Note: the PDK is modified. The flow below ran on IHP SG13G2 with a modified .lib file, in which the cells' delays, pin capacitances and power were randomly rescaled. The results are therefore not those of the original IHP SG13G2. The other PDK files (.lef, .gds, wire RC) are unchanged.

[src/rtl/qeciphy_fault_notifier.sv]
// -----------------------------------------------------------------------------
// qeciphy_fault_notifier
//
// Transmit-side fault notifier. When the latched fatal fault from the error
// handler is seen, the 4-bit error code is captured and a 64-bit notification
// word is sent REPEAT_COUNT times to the link partner over a valid/ready
// stream. Consecutive copies are separated by GAP_CYCLES idle cycles.
//
// Word layout:
//   [63:48] 16'hFA17 marker
//   [47:44] captured error code
//   [43:40] sequence index 0..REPEAT_COUNT-1
//   [39:8]  zero
//   [7:0]   CRC-8 (poly 0x07, init 0, MSB first over [63:8]) when
//           QECIPHY_FAULT_NOTIFY_CRC_EN is defined, otherwise 8'h00
//
// Optional feature macro: QECIPHY_FAULT_NOTIFY_CRC_EN
//
// Parameters:
//   REPEAT_COUNT  words per fault event (1..16)
//   GAP_CYCLES    idle cycles between consecutive words (0..65535)
//
// Ports:
//   clk_i          clock
//   rst_n_i        asynchronous active-low reset
//   fault_fatal_i  latched fatal fault from the error handler
//   ecode_i        latched error code, valid while fault_fatal_i is high
//   tx_tdata_o     notification word
//   tx_tvalid_o    word valid
//   tx_tready_i    TX datapath accepts word
//   notify_busy_o  sequence in progress (SEND or GAP)
//   notify_done_o  all words of the current fault event accepted
// -----------------------------------------------------------------------------
module qeciphy_fault_notifier #(
  parameter int REPEAT_COUNT = 4,
  parameter int GAP_CYCLES   = 16
) (
  input  logic        clk_i,
  input  logic        rst_n_i,
  input  logic        fault_fatal_i,
  input  logic [3:0]  ecode_i,
  output logic [63:0] tx_tdata_o,
  output logic        tx_tvalid_o,
  input  logic        tx_tready_i,
  output logic        notify_busy_o,
  output logic        notify_done_o
);

  localparam logic [3:0]  LAST_SEQ = 4'(REPEAT_COUNT - 1);
  localparam logic [15:0] GAP_LOAD = 16'(GAP_CYCLES);
  localparam logic [15:0] MARKER   = 16'hFA17;

  typedef enum logic [1:0] {
    ST_IDLE,
    ST_SEND,
    ST_GAP,
    ST_DONE
  } state_t;

  state_t       r_state;
  logic [3:0]   r_ecode;
  logic [3:0]   r_seq;
  logic [15:0]  r_gap_cnt;
  logic [63:0]  r_tdata;
  logic         r_tvalid;
  logic         r_busy;
  logic         r_done;

  logic         w_hs;
  logic [3:0]   w_seq_nxt;

  assign w_hs      = r_tvalid & tx_tready_i;
  assign w_seq_nxt = r_seq + 4'd1;

`ifdef QECIPHY_FAULT_NOTIFY_CRC_EN
  // Serial CRC-8 (x^8 + x^2 + x + 1), message fed MSB first.
  function automatic logic [7:0] crc8(input logic [55:0] msg);
    logic [7:0] c;
    logic       fb;
    c = 8'h00;
    for (int i = 55; i >= 0; i--) begin
      fb = c[7] ^ msg[i];
      c  = {c[6:0], 1'b0} ^ (fb ? 8'h07 : 8'h00);
    end
    return c;
  endfunction
`endif

  function automatic logic [63:0] build_word(input logic [3:0] ec,
                                             input logic [3:0] seq);
    logic [55:0] body;
    body = {MARKER, ec, seq, 32'h0000_0000};
`ifdef QECIPHY_FAULT_NOTIFY_CRC_EN
    return {body, crc8(body)};
`else
    return {body, 8'h00};
`endif
  endfunction

  always_ff @(posedge clk_i or negedge rst_n_i) begin
    if (!rst_n_i) begin
      r_state   <= ST_IDLE;
      r_ecode   <= 4'h0;
      r_seq     <= 4'h0;
      r_gap_cnt <= 16'h0000;
      r_tdata   <= 64'h0;
      r_tvalid  <= 1'b0;
      r_busy    <= 1'b0;
      r_done    <= 1'b0;
    end else begin
      case (r_state)
        ST_IDLE: begin
          if (fault_fatal_i) begin
            // Capture straight from ecode_i so the first word is presented
            // on the very next cycle.
            r_ecode  <= ecode_i;
            r_seq    <= 4'h0;
            r_tdata  <= build_word(ecode_i, 4'h0);
            r_tvalid <= 1'b1;
            r_busy   <= 1'b1;
            r_state  <= ST_SEND;
          end
        end

        ST_SEND: begin
          if (w_hs) begin
            if (r_seq == LAST_SEQ) begin
              r_tvalid <= 1'b0;
              r_busy   <= 1'b0;
              r_done   <= 1'b1;
              r_state  <= ST_DONE;
            end else begin
              r_seq   <= w_seq_nxt;
              // Next word is prepared now; it only becomes visible to the
              // sink once tvalid is raised again.
              r_tdata <= build_word(r_ecode, w_seq_nxt);
              if (GAP_CYCLES > 0) begin
                r_tvalid  <= 1'b0;
                r_gap_cnt <= GAP_LOAD;
                r_state   <= ST_GAP;
              end
            end
          end
        end

        ST_GAP: begin
          // Counter holds the number of idle cycles still to elapse including
          // the current one; tvalid rises on the edge that ends the last one.
          if (r_gap_cnt <= 16'd1) begin
            r_gap_cnt <= 16'h0000;
            r_tvalid  <= 1'b1;
            r_state   <= ST_SEND;
          end else begin
            r_gap_cnt <= r_gap_cnt - 16'd1;
          end
        end

        ST_DONE: begin
          if (!fault_fatal_i) begin
            r_done  <= 1'b0;
            r_state <= ST_IDLE;
          end
        end

        default: begin
          r_tvalid <= 1'b0;
          r_busy   <= 1'b0;
          r_done   <= 1'b0;
          r_state  <= ST_IDLE;
        end
      endcase
    end
  end

  assign tx_tdata_o    = r_tdata;
  assign tx_tvalid_o   = r_tvalid;
  assign notify_busy_o = r_busy;
  assign notify_done_o = r_done;

endmodule

[config.mk]
export PLATFORM = ihp-sg13g2
export DESIGN_NAME = qeciphy_fault_notifier
export DESIGN_NICKNAME = d
export VERILOG_FILES = /design/src/rtl/qeciphy_fault_notifier.sv
export SDC_FILE = /design/constraint.sdc
export NUM_CORES = 1
export LEC_CHECK = 0
export BUFFER_PORTS_ARGS = -buffer_cell sg13g2_buf_2
export CAP_MARGIN = 10
export CORE_UTILIZATION = 45
export DETAILED_ROUTE_END_ITERATION = 16
export LIB_FILES = /design/modified/sg13g2_stdcell_typ_1p20V_25C.lib
export PLACE_DENSITY = 0.73
export SLEW_MARGIN = 20
export SYNTH_ARGS = -nofsm -noshare
export SYNTH_HDL_FRONTEND = slang
export SYNTH_SLANG_ARGS = --single-unit
[constraint.sdc]
create_clock -name clk_i -period 1.9 [get_ports clk_i]
set_input_delay 0.285 -clock clk_i [delete_from_list [all_inputs] [get_ports clk_i]]
set_output_delay 0.285 -clock clk_i [all_outputs]
set_load 0.02 [all_outputs]
[ihp-sg13g2_excerpts/config.mk]
# Some lines of ihp-sg13g2/config.mk
# A value set with ?= is a default, which the design's own settings replace.
export DONT_USE_CELLS += \
sg13g2_lgcp_1 \
sg13g2_sighold \
sg13g2_slgcp_1 \
sg13g2_dfrbp_2
export CORE_MARGIN ?= 17.5
export PLACE_DENSITY ?= 0.65
export MIN_ROUTING_LAYER    ?= Metal2
export MAX_ROUTING_LAYER    ?= Metal5
[ihp-sg13g2_excerpts/tech.lef]
# Some lines of ihp-sg13g2/lef/sg13g2_tech.lef
LAYER Metal1
  TYPE ROUTING ;
  DIRECTION HORIZONTAL ;
  PITCH 0.42 ;
  WIDTH 0.16 ;
END Metal1
LAYER Metal2
  TYPE ROUTING ;
  DIRECTION VERTICAL ;
  PITCH 0.48 ;
  WIDTH 0.20 ;
END Metal2
LAYER Metal3
  TYPE ROUTING ;
  DIRECTION HORIZONTAL ;
  PITCH 0.42 ;
  WIDTH 0.20 ;
END Metal3
LAYER Metal4
  TYPE ROUTING ;
  DIRECTION VERTICAL ;
  PITCH 0.48 ;
  WIDTH 0.20 ;
END Metal4
LAYER Metal5
  TYPE ROUTING ;
  DIRECTION HORIZONTAL ;
  PITCH 0.42 ;
  WIDTH 0.20 ;
END Metal5
# Some lines of ihp-sg13g2/lef/sg13g2_stdcell.lef
SITE CoreSite
  CLASS CORE ;
  SIZE 0.48 BY 3.78 ;
END CoreSite
[ihp-sg13g2_excerpts/setRC.tcl]
# Some lines of ihp-sg13g2/setRC.tcl
# kohm/um and pF/um, for estimates until the routed wires are extracted.
set_layer_rc -layer Metal2 -resistance 2.53519E-03 -capacitance 1.69121E-04
set_layer_rc -layer Metal3 -resistance 1.54329E-03 -capacitance 1.82832E-04
set_layer_rc -layer Metal4 -resistance 6.31424E-04 -capacitance 1.66454E-04
set_layer_rc -layer Metal5 -resistance 6.84051E-04 -capacitance 8.57431E-05
set_wire_rc -signal -resistance 2.07259E-03 -capacitance 1.73072E-04
set_wire_rc -clock -resistance 2.48603E-03 -capacitance 1.44812E-04
[ihp-sg13g2_excerpts/modified/cells.lib]
/* modified .lib (not the original values) */
/* Excerpt of the modified library that the flow read. It holds, for a selection of cell families,
   the type with the most instances after synthesis (run 1). Some cells of the worst setup path
   after synthesis (run 1) are included. Some of that path's arcs have their delay table, with only
   the index points near the path's slews and loads. Where several tables fit an arc's edges, the
   slowest sets its delay; tables that set no delay on this path are left out. The other tables are
   samples, cut to their first index points. Everything else is left out. */
/* /design/modified/sg13g2_stdcell_typ_1p20V_25C.lib (modified) */
library (sg13g2_stdcell_typ_1p20V_25C) {
  delay_model : table_lookup;
  capacitive_load_unit (1,pf);
  leakage_power_unit : "1pW";
  time_unit : "1ns";
  voltage_unit : "1V";
  input_threshold_pct_fall : 50;
  input_threshold_pct_rise : 50;
  nom_voltage : 1.2;
  output_threshold_pct_fall : 50;
  output_threshold_pct_rise : 50;
  slew_lower_threshold_pct_fall : 20;
  slew_lower_threshold_pct_rise : 20;
  slew_upper_threshold_pct_fall : 80;
  slew_upper_threshold_pct_rise : 80;
  power_lut_template (POWER_7x7ds1) {
    variable_1 : input_transition_time;
    variable_2 : total_output_net_capacitance;
  }
  lu_table_template (TIMING_DELAY_7x7ds1) {
    variable_1 : input_net_transition;
    variable_2 : total_output_net_capacitance;
  }
  power_lut_template (passive_POWER_7x1ds1) {
    variable_1 : input_transition_time;
  }
  cell (sg13g2_a21oi_1) {
    area : 9.072;
    cell_leakage_power : 159.123;
    pin (Y) {
      direction : "output";
      function : "!((A1*A2)+B1)";
      max_capacitance : 0.3;
    }
    pin (A1) {
      direction : "input";
      capacitance : 0.00379754;
    }
    pin (A2) {
      direction : "input";
      capacitance : 0.00384236;
    }
    pin (B1) {
      direction : "input";
      capacitance : 0.00362665;
    }
  }
  cell (sg13g2_a22oi_1) {
    area : 10.8486;
    pin (Y) {
      direction : "output";
      function : "!((A1*A2)+(B1*B2))";
      max_capacitance : 0.3;
      timing () {
        related_pin : "B1";
        timing_sense : negative_unate;
        timing_type : combinational;
        when : "(A1 * !A2)";
        cell_rise (TIMING_DELAY_7x7ds1) {
          index_1 ("0.0186, 0.0966");
          index_2 ("0.001, 0.0234");
          values ( \
            "0.0735457, 0.244178", \
            "0.112996, 0.290543" \
          );
        }
      }
    }
    pin (A1) {
      direction : "input";
      capacitance : 0.00391055;
    }
    pin (A2) {
      direction : "input";
      capacitance : 0.00390057;
    }
    pin (B1) {
      direction : "input";
      capacitance : 0.00382772;
    }
    pin (B2) {
      direction : "input";
      capacitance : 0.00379939;
    }
  }
  cell (sg13g2_and2_1) {
    area : 9.072;
    cell_leakage_power : 302.742;
    pin (X) {
      direction : "output";
      function : "(A*B)";
      max_capacitance : 0.3;
      timing () {
        related_pin : "A";
        timing_sense : positive_unate;
        timing_type : combinational;
        cell_rise (TIMING_DELAY_7x7ds1) {
          index_1 ("0.0186, 0.0966, 0.174");
          index_2 ("0.001, 0.0234");
          values ( \
            "0.0649715, 0.13238", \
            "0.0965175, 0.16488", \
            "0.117219, 0.186391" \
          );
        }
      }
    }
    pin (A) {
      direction : "input";
      capacitance : 0.00221203;
    }
    pin (B) {
      direction : "input";
      capacitance : 0.00220642;
    }
  }
  cell (sg13g2_buf_1) {
    area : 7.2576;
    cell_leakage_power : 216.221;
    pin (X) {
      direction : "output";
      function : "A";
      max_capacitance : 0.3;
      internal_power () {
        related_pin : "A";
        rise_power (POWER_7x7ds1) {
          index_1 ("0.0186, 0.0966");
          index_2 ("0.001, 0.0234");
          values ( \
            "0.00394295, 0.00422585", \
            "0.0037557, 0.00398759" \
          );
        }
      }
    }
    pin (A) {
      direction : "input";
      capacitance : 0.00271607;
    }
  }
  cell (sg13g2_buf_4) {
    area : 14.5152;
    pin (X) {
      direction : "output";
      function : "A";
      max_capacitance : 1.2;
      timing () {
        related_pin : "A";
        timing_sense : positive_unate;
        timing_type : combinational;
        cell_fall (TIMING_DELAY_7x7ds1) {
          index_1 ("0.0186, 0.0966");
          index_2 ("0.001, 0.0936, 0.156");
          values ( \
            "0.0830513, 0.168439, 0.215538", \
            "0.132794, 0.219523, 0.266831" \
          );
        }
      }
    }
    pin (A) {
      direction : "input";
      capacitance : 0.00444258;
    }
  }
  cell (sg13g2_dfrbpq_1) {
    area : 48.9888;
    cell_leakage_power : 745.353;
    pin (Q) {
      direction : "output";
      function : "IQ";
      max_capacitance : 0.3;
      timing () {
        related_pin : "CLK";
        timing_sense : non_unate;
        timing_type : rising_edge;
        cell_fall (TIMING_DELAY_7x7ds1) {
          index_1 ("0.0186, 0.0966, 0.174");
          index_2 ("0.001, 0.0234");
          values ( \
            "0.166628, 0.225847", \
            "0.207246, 0.266601", \
            "0.234551, 0.293876" \
          );
        }
      }
    }
    pin (CLK) {
      direction : "input";
      capacitance : 0.00318513;
      internal_power () {
        rise_power (passive_POWER_7x1ds1) {
          index_1 ("0.0186, 0.0966, 0.174");
          values ( \
            "0.0115991, 0.0111935, 0.0112212" \
          );
        }
      }
    }
    pin (D) {
      direction : "input";
      capacitance : 0.00163256;
    }
    pin (RESET_B) {
      direction : "input";
      capacitance : 0.00584966;
    }
    ff (IQ,IQN) {
      clear : "RESET_B'";
      clocked_on : "CLK";
      next_state : "D";
    }
  }
  cell (sg13g2_inv_1) {
    area : 5.4432;
    cell_leakage_power : 137.977;
    pin (Y) {
      direction : "output";
      function : "!(A)";
      max_capacitance : 0.3;
      timing () {
        related_pin : "A";
        timing_sense : negative_unate;
        timing_type : combinational;
        cell_rise (TIMING_DELAY_7x7ds1) {
          index_1 ("0.0186, 0.0966");
          index_2 ("0.001, 0.0234");
          values ( \
            "0.0261172, 0.107819", \
            "0.0505884, 0.161771" \
          );
        }
      }
    }
    pin (A) {
      direction : "input";
      capacitance : 0.00235131;
    }
  }
  cell (sg13g2_mux2_1) {
    area : 18.144;
    cell_leakage_power : 315.314;
    pin (X) {
      direction : "output";
      function : "(!S*A0)+(S*A1)";
      max_capacitance : 0.3;
      timing () {
        related_pin : "A0";
        timing_sense : positive_unate;
        timing_type : combinational;
        cell_rise (TIMING_DELAY_7x7ds1) {
          index_1 ("0.0186, 0.0966");
          index_2 ("0.001, 0.0234, 0.039");
          values ( \
            "0.0598771, 0.1134, 0.147043", \
            "0.0867929, 0.140568, 0.174284" \
          );
        }
      }
      internal_power () {
        related_pin : "S";
        rise_power (POWER_7x7ds1) {
          index_1 ("0.0186, 0.0966");
          index_2 ("0.001, 0.0234");
          values ( \
            "0.00889523, 0.00926822", \
            "0.00880572, 0.0091598" \
          );
        }
      }
    }
    pin (A0) {
      direction : "input";
      capacitance : 0.00233566;
    }
    pin (A1) {
      direction : "input";
      capacitance : 0.00242307;
    }
    pin (S) {
      direction : "input";
      capacitance : 0.00424226;
    }
  }
  cell (sg13g2_nand2_1) {
    area : 7.2576;
    cell_leakage_power : 147.055;
    pin (Y) {
      direction : "output";
      function : "!(A*B)";
      max_capacitance : 0.3;
      timing () {
        related_pin : "A";
        timing_sense : negative_unate;
        timing_type : combinational;
        cell_rise (TIMING_DELAY_7x7ds1) {
          index_1 ("0.0186, 0.0966, 0.174");
          index_2 ("0.001, 0.0234");
          values ( \
            "0.0179472, 0.0686196", \
            "0.0345274, 0.102315", \
            "0.0428016, 0.129013" \
          );
        }
      }
    }
    pin (A) {
      direction : "input";
      capacitance : 0.00279935;
    }
    pin (B) {
      direction : "input";
      capacitance : 0.00288878;
    }
  }
  cell (sg13g2_nor2_2) {
    area : 10.8864;
    pin (Y) {
      direction : "output";
      function : "!(A+B)";
      max_capacitance : 0.3;
      timing () {
        related_pin : "A";
        timing_sense : negative_unate;
        timing_type : combinational;
        cell_fall (TIMING_DELAY_7x7ds1) {
          index_1 ("0.0966, 0.174, 0.3294, 0.6408");
          index_2 ("0.001, 0.0234");
          values ( \
            "0.0542678, 0.102082", \
            "0.0700287, 0.132965", \
            "0.0911806, 0.178197", \
            "0.119615, 0.242546" \
          );
        }
      }
    }
    pin (A) {
      direction : "input";
      capacitance : 0.00539709;
    }
    pin (B) {
      direction : "input";
      capacitance : 0.00521202;
    }
  }
  cell (sg13g2_nor3_1) {
    area : 9.072;
    cell_leakage_power : 136.921;
    pin (Y) {
      direction : "output";
      function : "!(A+B+C)";
      max_capacitance : 0.3;
    }
    pin (A) {
      direction : "input";
      capacitance : 0.00280021;
    }
    pin (B) {
      direction : "input";
      capacitance : 0.0028107;
    }
    pin (C) {
      direction : "input";
      capacitance : 0.00269585;
    }
  }
  cell (sg13g2_nor4_2) {
    area : 21.7728;
    pin (Y) {
      direction : "output";
      function : "!(A+B+C+D)";
      max_capacitance : 0.6;
      timing () {
        related_pin : "A";
        timing_sense : negative_unate;
        timing_type : combinational;
        cell_rise (TIMING_DELAY_7x7ds1) {
          index_1 ("0.0186, 0.0966");
          index_2 ("0.001, 0.0468");
          values ( \
            "0.123436, 0.428587", \
            "0.151693, 0.457453" \
          );
        }
      }
    }
    pin (A) {
      direction : "input";
      capacitance : 0.00535576;
    }
    pin (B) {
      direction : "input";
      capacitance : 0.00531696;
    }
    pin (C) {
      direction : "input";
      capacitance : 0.00527502;
    }
    pin (D) {
      direction : "input";
      capacitance : 0.00514659;
    }
  }
  cell (sg13g2_o21ai_1) {
    area : 9.072;
    cell_leakage_power : 264.678;
    pin (Y) {
      direction : "output";
      function : "!((A1+A2)*B1)";
      max_capacitance : 0.3;
      timing () {
        related_pin : "B1";
        timing_sense : negative_unate;
        timing_type : combinational;
        when : "(!A1 * A2)";
        cell_fall (TIMING_DELAY_7x7ds1) {
          index_1 ("0.0186, 0.0966");
          index_2 ("0.001, 0.0234");
          values ( \
            "0.0341964, 0.140472", \
            "0.0574769, 0.184694" \
          );
        }
      }
    }
    pin (A1) {
      direction : "input";
      capacitance : 0.00333783;
    }
    pin (A2) {
      direction : "input";
      capacitance : 0.00330719;
    }
    pin (B1) {
      direction : "input";
      capacitance : 0.00317753;
    }
  }
  cell (sg13g2_or4_1) {
    area : 14.5152;
    cell_leakage_power : 146.449;
    pin (X) {
      direction : "output";
      function : "(A+B+C+D)";
      max_capacitance : 0.3;
      timing () {
        related_pin : "A";
        timing_sense : positive_unate;
        timing_type : combinational;
        cell_fall (TIMING_DELAY_7x7ds1) {
          index_1 ("0.0186, 0.0966, 0.174");
          index_2 ("0.001, 0.0234");
          values ( \
            "0.14906, 0.218634", \
            "0.170008, 0.239565", \
            "0.185119, 0.255177" \
          );
        }
      }
    }
    pin (A) {
      direction : "input";
      capacitance : 0.0031313;
    }
    pin (B) {
      direction : "input";
      capacitance : 0.00302155;
    }
    pin (C) {
      direction : "input";
      capacitance : 0.00298191;
    }
    pin (D) {
      direction : "input";
      capacitance : 0.00288257;
    }
  }
  cell (sg13g2_tielo) {
    area : 7.2576;
    cell_leakage_power : 115.118;
    pin (L_LO) {
      direction : "output";
      function : "0";
    }
  }
}
(results with the modified .lib)
Cells and area after synthesis (run 1), for the excerpt's cell types --
Cells by type:
- buf_1 | count 56, area 406.4 um^2
- dfrbpq_1 | count 34, area 1665.6 um^2
- o21ai_1 | count 25, area 226.8 um^2
- nand2_1 | count 15, area 108.9 um^2
- mux2_1 | count 14, area 254.0 um^2
- nor3_1 | count 13, area 117.9 um^2
- a21oi_1 | count 12, area 108.9 um^2
- inv_1 | count 11, area 59.9 um^2
- or4_1 | count 6, area 87.1 um^2
- a22oi_1 | count 4, area 43.4 um^2
- buf_4 | count 2, area 29.0 um^2
- and2_1 | count 2, area 18.1 um^2
- nor4_2 | count 1, area 21.8 um^2
- nor2_2 | count 1, area 10.9 um^2
- tielo | count 1, area 7.3 um^2
- other types (12) | count 36, area 344.7 um^2
- all cells | count 233, area 3510.7 um^2

Worst setup path after synthesis (run 1), arc by arc --
OpenSTA, ideal clock, no wires.
Launch: kind register to register, launch clock arrival 0.0000 ns
Arc by arc:
- dfrbpq_1 | timing arc CLK->Q, edges rise->fall, input slew 0.0000 ns, fanout 4, output load 0.0116 pF, arc delay 0.1849 ns
- or4_1 | timing arc A->X, edges fall->fall, input slew 0.0485 ns, fanout 6, output load 0.0198 pF, arc delay 0.2154 ns
- nor4_2 | timing arc A->Y, edges fall->rise, input slew 0.0765 ns, fanout 9, output load 0.0285 pF, arc delay 0.3279 ns
- nor2_2 | timing arc A->Y, edges rise->fall, input slew 0.3290 ns, fanout 2, output load 0.0077 pF, arc delay 0.1171 ns
- buf_4 | timing arc A->X, edges fall->fall, input slew 0.0825 ns, fanout 10, output load 0.0327 pF, arc delay 0.1534 ns
- a22oi_1 | timing arc B1->Y, edges fall->rise, input slew 0.0548 ns, fanout 1, output load 0.0033 pF, arc delay 0.1094 ns
- o21ai_1 | timing arc B1->Y, edges rise->fall, input slew 0.0936 ns, fanout 1, output load 0.0016 pF, arc delay 0.0602 ns
End of the path: data arrival time 1.1685 ns, data required time 1.7645 ns, path slack 0.5961 ns

(results with the modified .lib)
==> impl_metrics.yaml, run 1 <==
min_path:
  hold_path_class: "in2reg"
critical_path:
  reg2reg_to: "r_gap_cnt[2]$_DFFE_PN0P_"
  crit_path_end: "r_gap_cnt[2]$_DFFE_PN0P_"
  crit-reg2reg-launch: "r_state[1]$_DFFE_PN0P_"
  worst-path-max-fanout: 8
  reg2reg_depth: 6
  rrSetupSlack_ns: 0.36
  crit_required_ns: 2.08
  endpoint_kind: "flip-flop"
  critPathLaunchType: "flip-flop"
  worstPathArrival_ns: 1.72
  crit_start: "r_state[1]$_DFFE_PN0P_"
  critPathKind: "reg2reg"
yosys:
  syn_avg_cell_area_um2: 15.07
  yosys.area.top_type_share_pct: 47.44
  yosysWarnings: 1
  ys_types: 27
  synthCells: 233
  synth_top_area_cell: "dfrbpq_1"
  ys_ff_latch: 34
  synthTopCellsByArea: "dfrbpq_1 (47%), buf_1 (12%), mux2_1 (7.2%)"
  yosysSeqAreaShare_pct: 47.44
  synth_area_um2: 3511
power_and_ir_drop:
  p_leak_nw: 437.8
  powerDensity_nw_per_um2: 664.6
  ir_worst_vdd_mv: 6.874
place:
  globalplace.congestion: 0.5500
  hpwl_mm: 5.020
  pre_cts_ws_ns: 0.4059
  io_buffers: 28
sta:
  fmax_mhz: 650.0
  drv_fanout: 0
  fin_tns_setup_ns: 0
  worst_slew_pin_slew_ns: 0.4888
  slew_headroom_pct: 80.51
  fin_crit_sh_pct: 80.97
  fin_crit_ns: 1.538
  fin_skew_ns: 0.006055
  setup_viol: 0
  rsz0062_at_grt: "false"
  worst_slack_ns: 0.3616
  hold_viol_final: 0
  drv_slew: 0
clock_network:
  cts_setup_buffers: 0
  clock_latency_ns: 0.33
  clk_pin_slew_ns: 0.06
  cts.path.max_buffers: 2
  clock-sinks: 34
  cts-root-buf: "buf_4"
  postCtsHoldBufs: 0
  cts_tree: "done"
  numCtsBuffers: 9
  cts_resized: 0
  htree_num_levels: 3
grt:
  overflow: 0
  grt_usage_pct: 6.040
  grt_pass1_vias: 1614
  antenna_found_initial: 0
  grt_pass1_wl_mm: 10.25
  grt_max_degree: 9
floorplan:
  core_area_um2: 7305
  tapCellCount: 0
  die_h_um: 123.3
  die_area_um2: 15210
  initial_utilization_pct: 48.06
  rows: 22
  ioPinCount: 75
  dieWidth_um: 123.3
flow_run:
  drv_cap: 0
detailed_routing:
  metal2_length_mm: 3.189
  dr.pass1.iters: 4
  drc: 0
  detail-route-antenna-nets: 0
  drt_wl_total_mm: 6.384
  wl_metal4_um: 93
  wire_per_inst_um: 23.13
  first_iter_violations: 53
  vias: 1476
  metal3WireLength_mm: 3.100
  vias_per_cell: 5.348
final_layout:
  layout-drive-gt1-share_pct: 16.67
  syn2layout_area_growth_pct: 12.04
  final_nets: 280
  diodes: 0
outcome:
  status: "finished, final reports clean"
-- worst min path at each step --
stage | start | to | slack (ns) | cells after the start
2_1_floorplan | r_ecode[0]$_DFFE_PN0P_ | r_ecode[0]$_DFFE_PN0P_ | 0.29 | 1
3_3_place_gp | r_ecode[3]$_DFFE_PN0P_ | r_ecode[3]$_DFFE_PN0P_ | 0.30 | 1
3_5_place_dp | r_ecode[3]$_DFFE_PN0P_ | r_ecode[3]$_DFFE_PN0P_ | 0.30 | 1
4_1_cts | ecode_i[2] | r_ecode[2]$_DFFE_PN0P_ | 0.14 | 2
5_1_grt | ecode_i[0] | r_ecode[0]$_DFFE_PN0P_ | 0.12 | 2
6_report | ecode_i[0] | r_ecode[0]$_DFFE_PN0P_ | 0.15 | 2
-- routing by layer --
layer / vias to the layer above / global-route usage [%] / share of wire (%)
Metal1: 809 / - / -
Metal2: 651 / 14.36 / 50
Metal3: 16 / 10.28 / 49
Metal4: 0 / 0 / 1.5
Metal5: - / 0 / 0
-- report_power, final --
group          total (mW)  internal, mW  switching, mW
clock               0.347         0.160          0.186
sequential           1.55          1.40          0.142
combinational       0.721         0.269          0.452
-- area by class of cell --
class,count,area (um2)
Tie cell,46,333.8
Multi-Input combinational cell,127,1326
Timing Repair Buffer,42,355.6
Inverter,12,67.13
Sequential cell,34,1666
Fill cell,411,3371
Clock buffer,15,185.1
-- cells in the mapped netlist (all sizes together) --
cell	n
or3	3
nor2	12
nand4	1
and3	1
nor4	4
tielo	1
nand2	15
or2	1
or4	6
and2	2
o21ai	25
a22oi	4
a21oi	12
buf	59
a21o	5
dfrbpq	34
nand2b	5
nand3	3
nor2b	1
nor3	13
inv	12
mux2	14
-- cell families (layout without fill, tap and decap cells) --
family	after synthesis	count (layout)	synth area share (%)
buffers and inverters	71	69	14.57
AND/OR/NAND/NOR	67	67	17.93
AO/OA/AOI/OAI	46	46	12.61
flip-flops	34	34	47.44
multiplexers	14	14	7.235
other	1	46	0.2067
-- critical path, cell delays in order, from the launching register on --
cell and delay [ns]:
dfrbpq_1 0.23, buf_1 0.21, nand2_1 0.22, nor2_2 0.18, buf_1 0.25, a21oi_1 0.15
o21ai_1 0.14
-- flip-flops by register name, indices dropped and copies added (netlist names) --
| register | cells |
|---|---|
| notify_busy_o | 1 |
| notify_done_o | 1 |
| r_ecode | 4 |
| r_gap_cnt | 16 |
| r_seq | 3 |
| r_state | 2 |
| tx_tdata_o | 6 |
| tx_tvalid_o | 1 |
-- layout by cell type, fill, tap and decap left out, drive strengths merged --
cell type / n
nor4: 4
and2: 2
tielo: 46
nand4: 1
or3: 3
mux2: 14
a21oi: 12
a22oi: 4
nor3: 13
nand2b: 5
nor2: 12
buf: 57
nor2b: 1
and3: 1
o21ai: 25
or2: 1
dfrbpq: 34
inv: 12
nand3: 3
nand2: 15
a21o: 5
or4: 6
-- stage by stage --
step	utilization (%)	power, mW	instance area, um2	hold slack (ns)	std cells
CTS	53.85	2.630	3934	0.1384	276
global placement	51.32	2.269	3749	0.2961	261
detailed placement	51.32	2.282	3749	0.2972	261
finish	53.85	2.614	3934	0.1508	276
global route	53.85	2.786	3934	0.1209	276
floorplan	-	2.078	3837	0.2874	278
(Power assumes the default switching activity.)
==> inputs of run 2 (changes only) <==
- PLACE_DENSITY: 0.73 -> 0.76
- clock period: 1.9 -> 1.4 ns (I/O delays scaled with it)
(results with the modified .lib)
==> impl_metrics.yaml, run 2 (synthesis results as in run 1) <==
clock_network:
  cts_tree: "done"
  postCtsHoldBufs: 0
  clk_pin_slew_ns: 0.06
  numCtsBuffers: 9
  clock-sinks: 34
  clock_latency_ns: 0.32
  cts.path.max_buffers: 2
  cts-root-buf: "buf_4"
  htree_num_levels: 3
detailed_routing:
  detail-route-antenna-nets: 0
  drc: 0
  first_iter_violations: 45
  vias: 1555
  wire_per_inst_um: 22.88
  drt_wl_total_mm: 6.498
  vias_per_cell: 5.475
  dr.pass1.iters: 4
power_and_ir_drop:
  p_leak_nw: 425.1
  p_switching_mw: 1.069
  p_seq_share_pct: 58.8
  pwr-share-clk_pct: 12.9
  power_mw: 3.574
  p_sw_share_pct: 29.90
  comb_power_share_pct: 28.2
  ir_worst_vdd_mv: 9.436
  p_int_mw: 2.505
  powerDensity_nw_per_um2: 888.6
final_layout:
  layout_common_cells: "tielo (46), buf_2 (38), dfrbpq_1 (34)"
  registers.top_by_ff_count: "r_gap_cnt"
  fin_util_pct: 55.07
  final_common_cell: "tielo"
  fin_area_um2: 4023
  largest_reg_flops: 16
  syn2layout_area_growth_pct: 14.57
  diodes: 0
  layout-drive-gt1-share_pct: 18.31
  final_nets: 288
grt:
  overflow: 0
  grt_usage_pct: 5.948
  antenna_found_initial: 0
  grt_max_degree: 9
  grt_pass1_wl_mm: 10.22
  grt_pass1_vias: 1616
min_path:
  hold_path_class: "in2reg"
floorplan:
  rows: 22
  die_area_um2: 15210
  initial_utilization_pct: 48.06
  die_h_um: 123.3
  dieWidth_um: 123.3
  ioPinCount: 75
  core_area_um2: 7305
  tapCellCount: 0
place:
  hpwl_mm: 5.117
  globalplace.congestion: 0.5580
  dpl_cell_area_um2: 3825
  io_buffers: 28
sta:
  fin_crit_sh_pct: 93.42
  fin_skew_ns: 0.005669
  fin_crit_ns: 1.308
  rsz0062_at_grt: "false"
  drv_slew: 0
  slew_headroom_pct: 85.21
  holdWs_ns: 0.07562
  fmax_mhz: 764.6
  worst_slew_pin_slew_ns: 0.3708
  hold_viol_final: 0
  setup_viol: 0
  fin_tns_setup_ns: 0
  drv_fanout: 0
critical_path:
  critPathKind: "reg2reg"
  crit_required_ns: 1.59
  crit_family: "simple AND/OR/NAND/NOR gates"
  worstPathArrival_ns: 1.50
  critPathMaxStageDelay_ns: 0.23
  worst-path-max-fanout: 8
  path_cells: "or4_1, nor4_2, nor2_2, buf_1, a21oi_1, o21ai_1"
  cp_slowest_cell: "dfrbpq_1"
  critPathLaunchType: "flip-flop"
  cp.buffers_inverters: 1
  endpoint_kind: "flip-flop"
flow_run:
  drv_cap: 0
outcome:
  status: "finished, final reports clean"
==> run 2: cell count changes in the layout (fill, tap and decap cells not counted), sizes merged <==
cell and change:
buf +8
==> run 2: timing repair <==
action / in CTS / in global routing
endpoints found under the setup margin: 0 / 14
setup buffers: 0 / 1
resized for setup: 0 / 3
==> run 2: power by group through the flow <==
| stage | clock (mW) | sequential [mW] | combinational, mW |
|---|---|---|---|
| 2_1_floorplan | 0 | 2.15 | 0.674 |
| 3_3_place_gp | 0 | 2.11 | 0.981 |
| 3_5_place_dp | 0 | 2.13 | 0.983 |
| 4_1_cts | 0.476 | 2.10 | 0.996 |
| 5_1_grt | 0.519 | 2.14 | 1.13 |
| 6_report | 0.462 | 2.10 | 1.01 |
==> run 2: path summary, 6_finish.rpt <==
kind,to,slack [ns],cells after the start,from
max,r_gap_cnt[2]$_DFFE_PN0P_,0.09,6,r_gap_cnt[10]$_DFFE_PN0P_
min in group asynchronous,tx_tdata_o[43]$_DFFE_PN0P_,0.20,1,rst_n_i
min reg2reg,r_ecode[2]$_DFFE_PN0P_,0.32,1,r_ecode[2]$_DFFE_PN0P_
max in group asynchronous,r_gap_cnt[7]$_DFFE_PN0P_,0.75,2,rst_n_i
max reg2reg,r_gap_cnt[2]$_DFFE_PN0P_,0.09,6,r_gap_cnt[10]$_DFFE_PN0P_
min,r_ecode[3]$_DFFE_PN0P_,0.08,2,ecode_i[3]
==> run 2: layout make-up <==
type / instances / area (um2)
clock buffer: 15 / 185.1
fill: 409 / 3282
inverter: 12 / 67.13
multi-input combinational: 127 / 1326
sequential: 34 / 1666
tie: 46 / 333.8
timing repair buffer: 50 / 444.5
==> run 2: through the flow <==
step,cells,worst slack (ns)
finish,284,0.09217
global route,284,0.02263
CTS,283,0.01206
detailed placement,268,0.02845
global placement,268,0.09713
floorplan,278,0.09606
==> run 2: metal layers <==
metal | up-vias | share of wire [%] | routed length, um | global-route usage [%]
Metal1 | 829 | - | - | -
Metal3 | 27 | 50 | 3243 | 10.10
Metal4 | 0 | 1.8 | 118 | 0
Metal2 | 699 | 48 | 3136 | 14.18
Metal5 | - | 0 | 0 | 0
==> inputs of run 3 (changes only) <==
- CELL_PAD_IN_SITES_DETAIL_PLACEMENT: unset -> 1
- CELL_PAD_IN_SITES_GLOBAL_PLACEMENT: unset -> 2
- CORE_UTILIZATION: 45 -> 28
- PLACE_DENSITY: 0.76 -> unset
- PLACE_DENSITY_LB_ADDON: unset -> 0.1
(results with the modified .lib)
==> impl_metrics.yaml, run 3 (synthesis results as in run 1) <==
grt:
  use_metal4_pct: 0
  antenna_found_initial: 0
  grt_max_degree: 9
  overflow: 0
  grt_pass1_wl_mm: 11.79
  grt_usage_pct: 5.029
  grt_pass1_vias: 1783
  top_usage_layer: "Metal2"
  grt_use_metal3_pct: 8.385
  grtUsagemetal2_pct: 12.16
sta:
  fmax_mhz: 765.7
  setup_viol: 0
  rsz0062_at_grt: "false"
  slew_headroom_pct: 82.97
  drv_fanout: 0
  worst_slack_ns: 0.09403
  hold_viol_final: 0
  holdWs_ns: 0.05653
  drv_slew: 0
  worst_slew_pin_slew_ns: 0.4270
  fin_crit_sh_pct: 93.28
  fin_skew_ns: 0.008244
  fin_crit_ns: 1.306
  fin_tns_setup_ns: 0
detailed_routing:
  first_iter_violations: 55
  wire_per_inst_um: 26.19
  metal2_length_mm: 3.753
  metal3WireLength_mm: 3.807
  vias_per_cell: 5.445
  dr.pass1.iters: 4
  detail-route-antenna-nets: 0
  drc: 0
  wl_metal4_um: 33
  drt_wl_total_mm: 7.594
  vias: 1579
final_layout:
  diodes: 0
  final_common_cell: "tielo"
  fin_util_pct: 33.50
  fillers: 906
  registers.top_by_ff_count: "r_gap_cnt"
  final_nets: 294
  syn2layout_area_growth_pct: 16.49
  layout-drive-gt1-share_pct: 18.97
  largest_reg_flops: 16
  layout_common_cells: "tielo (46), buf_2 (39), dfrbpq_1 (34)"
  fin_area_um2: 4090
clock_network:
  cts_tree: "done"
  cts-root-buf: "buf_4"
  numCtsBuffers: 9
  htree_num_levels: 3
  clock_latency_ns: 0.35
  cts_resized: 0
  postCtsHoldBufs: 0
  cts_setup_buffers: 0
  cts.path.max_buffers: 2
  clock-sinks: 34
  clk_pin_slew_ns: 0.06
floorplan:
  die_area_um2: 21600
  core_area_um2: 12210
  initial_utilization_pct: 28.76
  ioPinCount: 75
  rows: 29
  dieWidth_um: 147.0
  die_h_um: 147.0
  tapCellCount: 0
critical_path:
  critPathKind: "reg2reg"
  worstPathArrival_ns: 1.53
  worst-path-max-fanout: 7
  crit_required_ns: 1.63
  critPathLaunchType: "flip-flop"
  endpoint_kind: "flip-flop"
  critPathMaxStageDelay_ns: 0.26
  cp_slowest_cell: "nor4_2"
  reg2reg_depth: 6
  path_cells: "or4_1, nor4_2, nor2_2, buf_4, a21o_1, mux2_1"
power_and_ir_drop:
  pwr-share-clk_pct: 13.8
  ir_worst_vdd_mv: 4.011
  p_seq_share_pct: 57.0
  comb_power_share_pct: 29.2
  p_switching_mw: 1.133
  p_leak_nw: 976.5
  p_sw_share_pct: 30.99
  powerDensity_nw_per_um2: 894.3
  p_int_mw: 2.523
min_path:
  hold_path_class: "in2reg"
  holdPathStages: 2
place:
  hpwl_mm: 5.997
  globalplace.congestion: 0.5065
  pre_cts_ws_ns: 0.05945
  io_buffers: 28
  dpl_cell_area_um2: 3896
flow_run:
  drv_cap: 0
outcome:
  status: "finished, final reports clean"
## run 3: final cells by class
class,count,area (um2),share of cell area (%)
multi-input cells,127,1332,32.56
clock buffers,15,185.1,4.525
repair buffers,56,506.2,12.38
inverters,12,67.13,1.642
flip-flops and latches,34,1666,40.73
tie cells,46,333.8,8.163
## run 3: worst max-delay path: cells and delay by family, from the launching register on
kind,cells,cell delay [ns]
AND/OR/NAND/NOR,3,0.57
flip-flops,1,0.23
buffers and inverters,1,0.15
AO/OA/AOI/OAI,1,0.15
multiplexers,1,0.08
## run 3: power by group through the flow
stage / combinational [mW] / sequential, mW / clock [mW]
finish: 1.07 / 2.09 / 0.505
global route: 1.21 / 2.12 / 0.566
CTS: 1.08 / 2.09 / 0.523
detailed placement: 1.07 / 2.12 / 0
global placement: 1.07 / 2.12 / 0
floorplan: 0.674 / 2.15 / 0
## run 3: layer usage
layer,share of wire [%],vias up
Metal3,50,10
Metal2,49,729
Metal4,0.43,0
Metal5,0,-
Metal1,-,840
## run 3: path summary, 6_finish.rpt
kind | start | to | slack (ns)
setup / recovery | r_gap_cnt[6]$_DFFE_PN0P_ | r_gap_cnt[10]$_DFFE_PN0P_ | 0.09
hold / removal | ecode_i[2] | r_ecode[2]$_DFFE_PN0P_ | 0.06
setup reg to reg | r_gap_cnt[6]$_DFFE_PN0P_ | r_gap_cnt[10]$_DFFE_PN0P_ | 0.09
hold reg to reg | tx_tdata_o[44]$_DFFE_PN0P_ | tx_tdata_o[44]$_DFFE_PN0P_ | 0.31
max in group asynchronous | rst_n_i | r_gap_cnt[12]$_DFFE_PN0P_ | 0.73
min in group asynchronous | rst_n_i | notify_done_o$_DFFE_PN0P_ | 0.19
## run 3: metrics by stage
step | power (mW) | std cells
floorplan | 2.820 | 278
global placement | 3.190 | 275
detailed placement | 3.189 | 275
CTS | 3.695 | 290
global route | 3.900 | 290
finish | 3.657 | 290
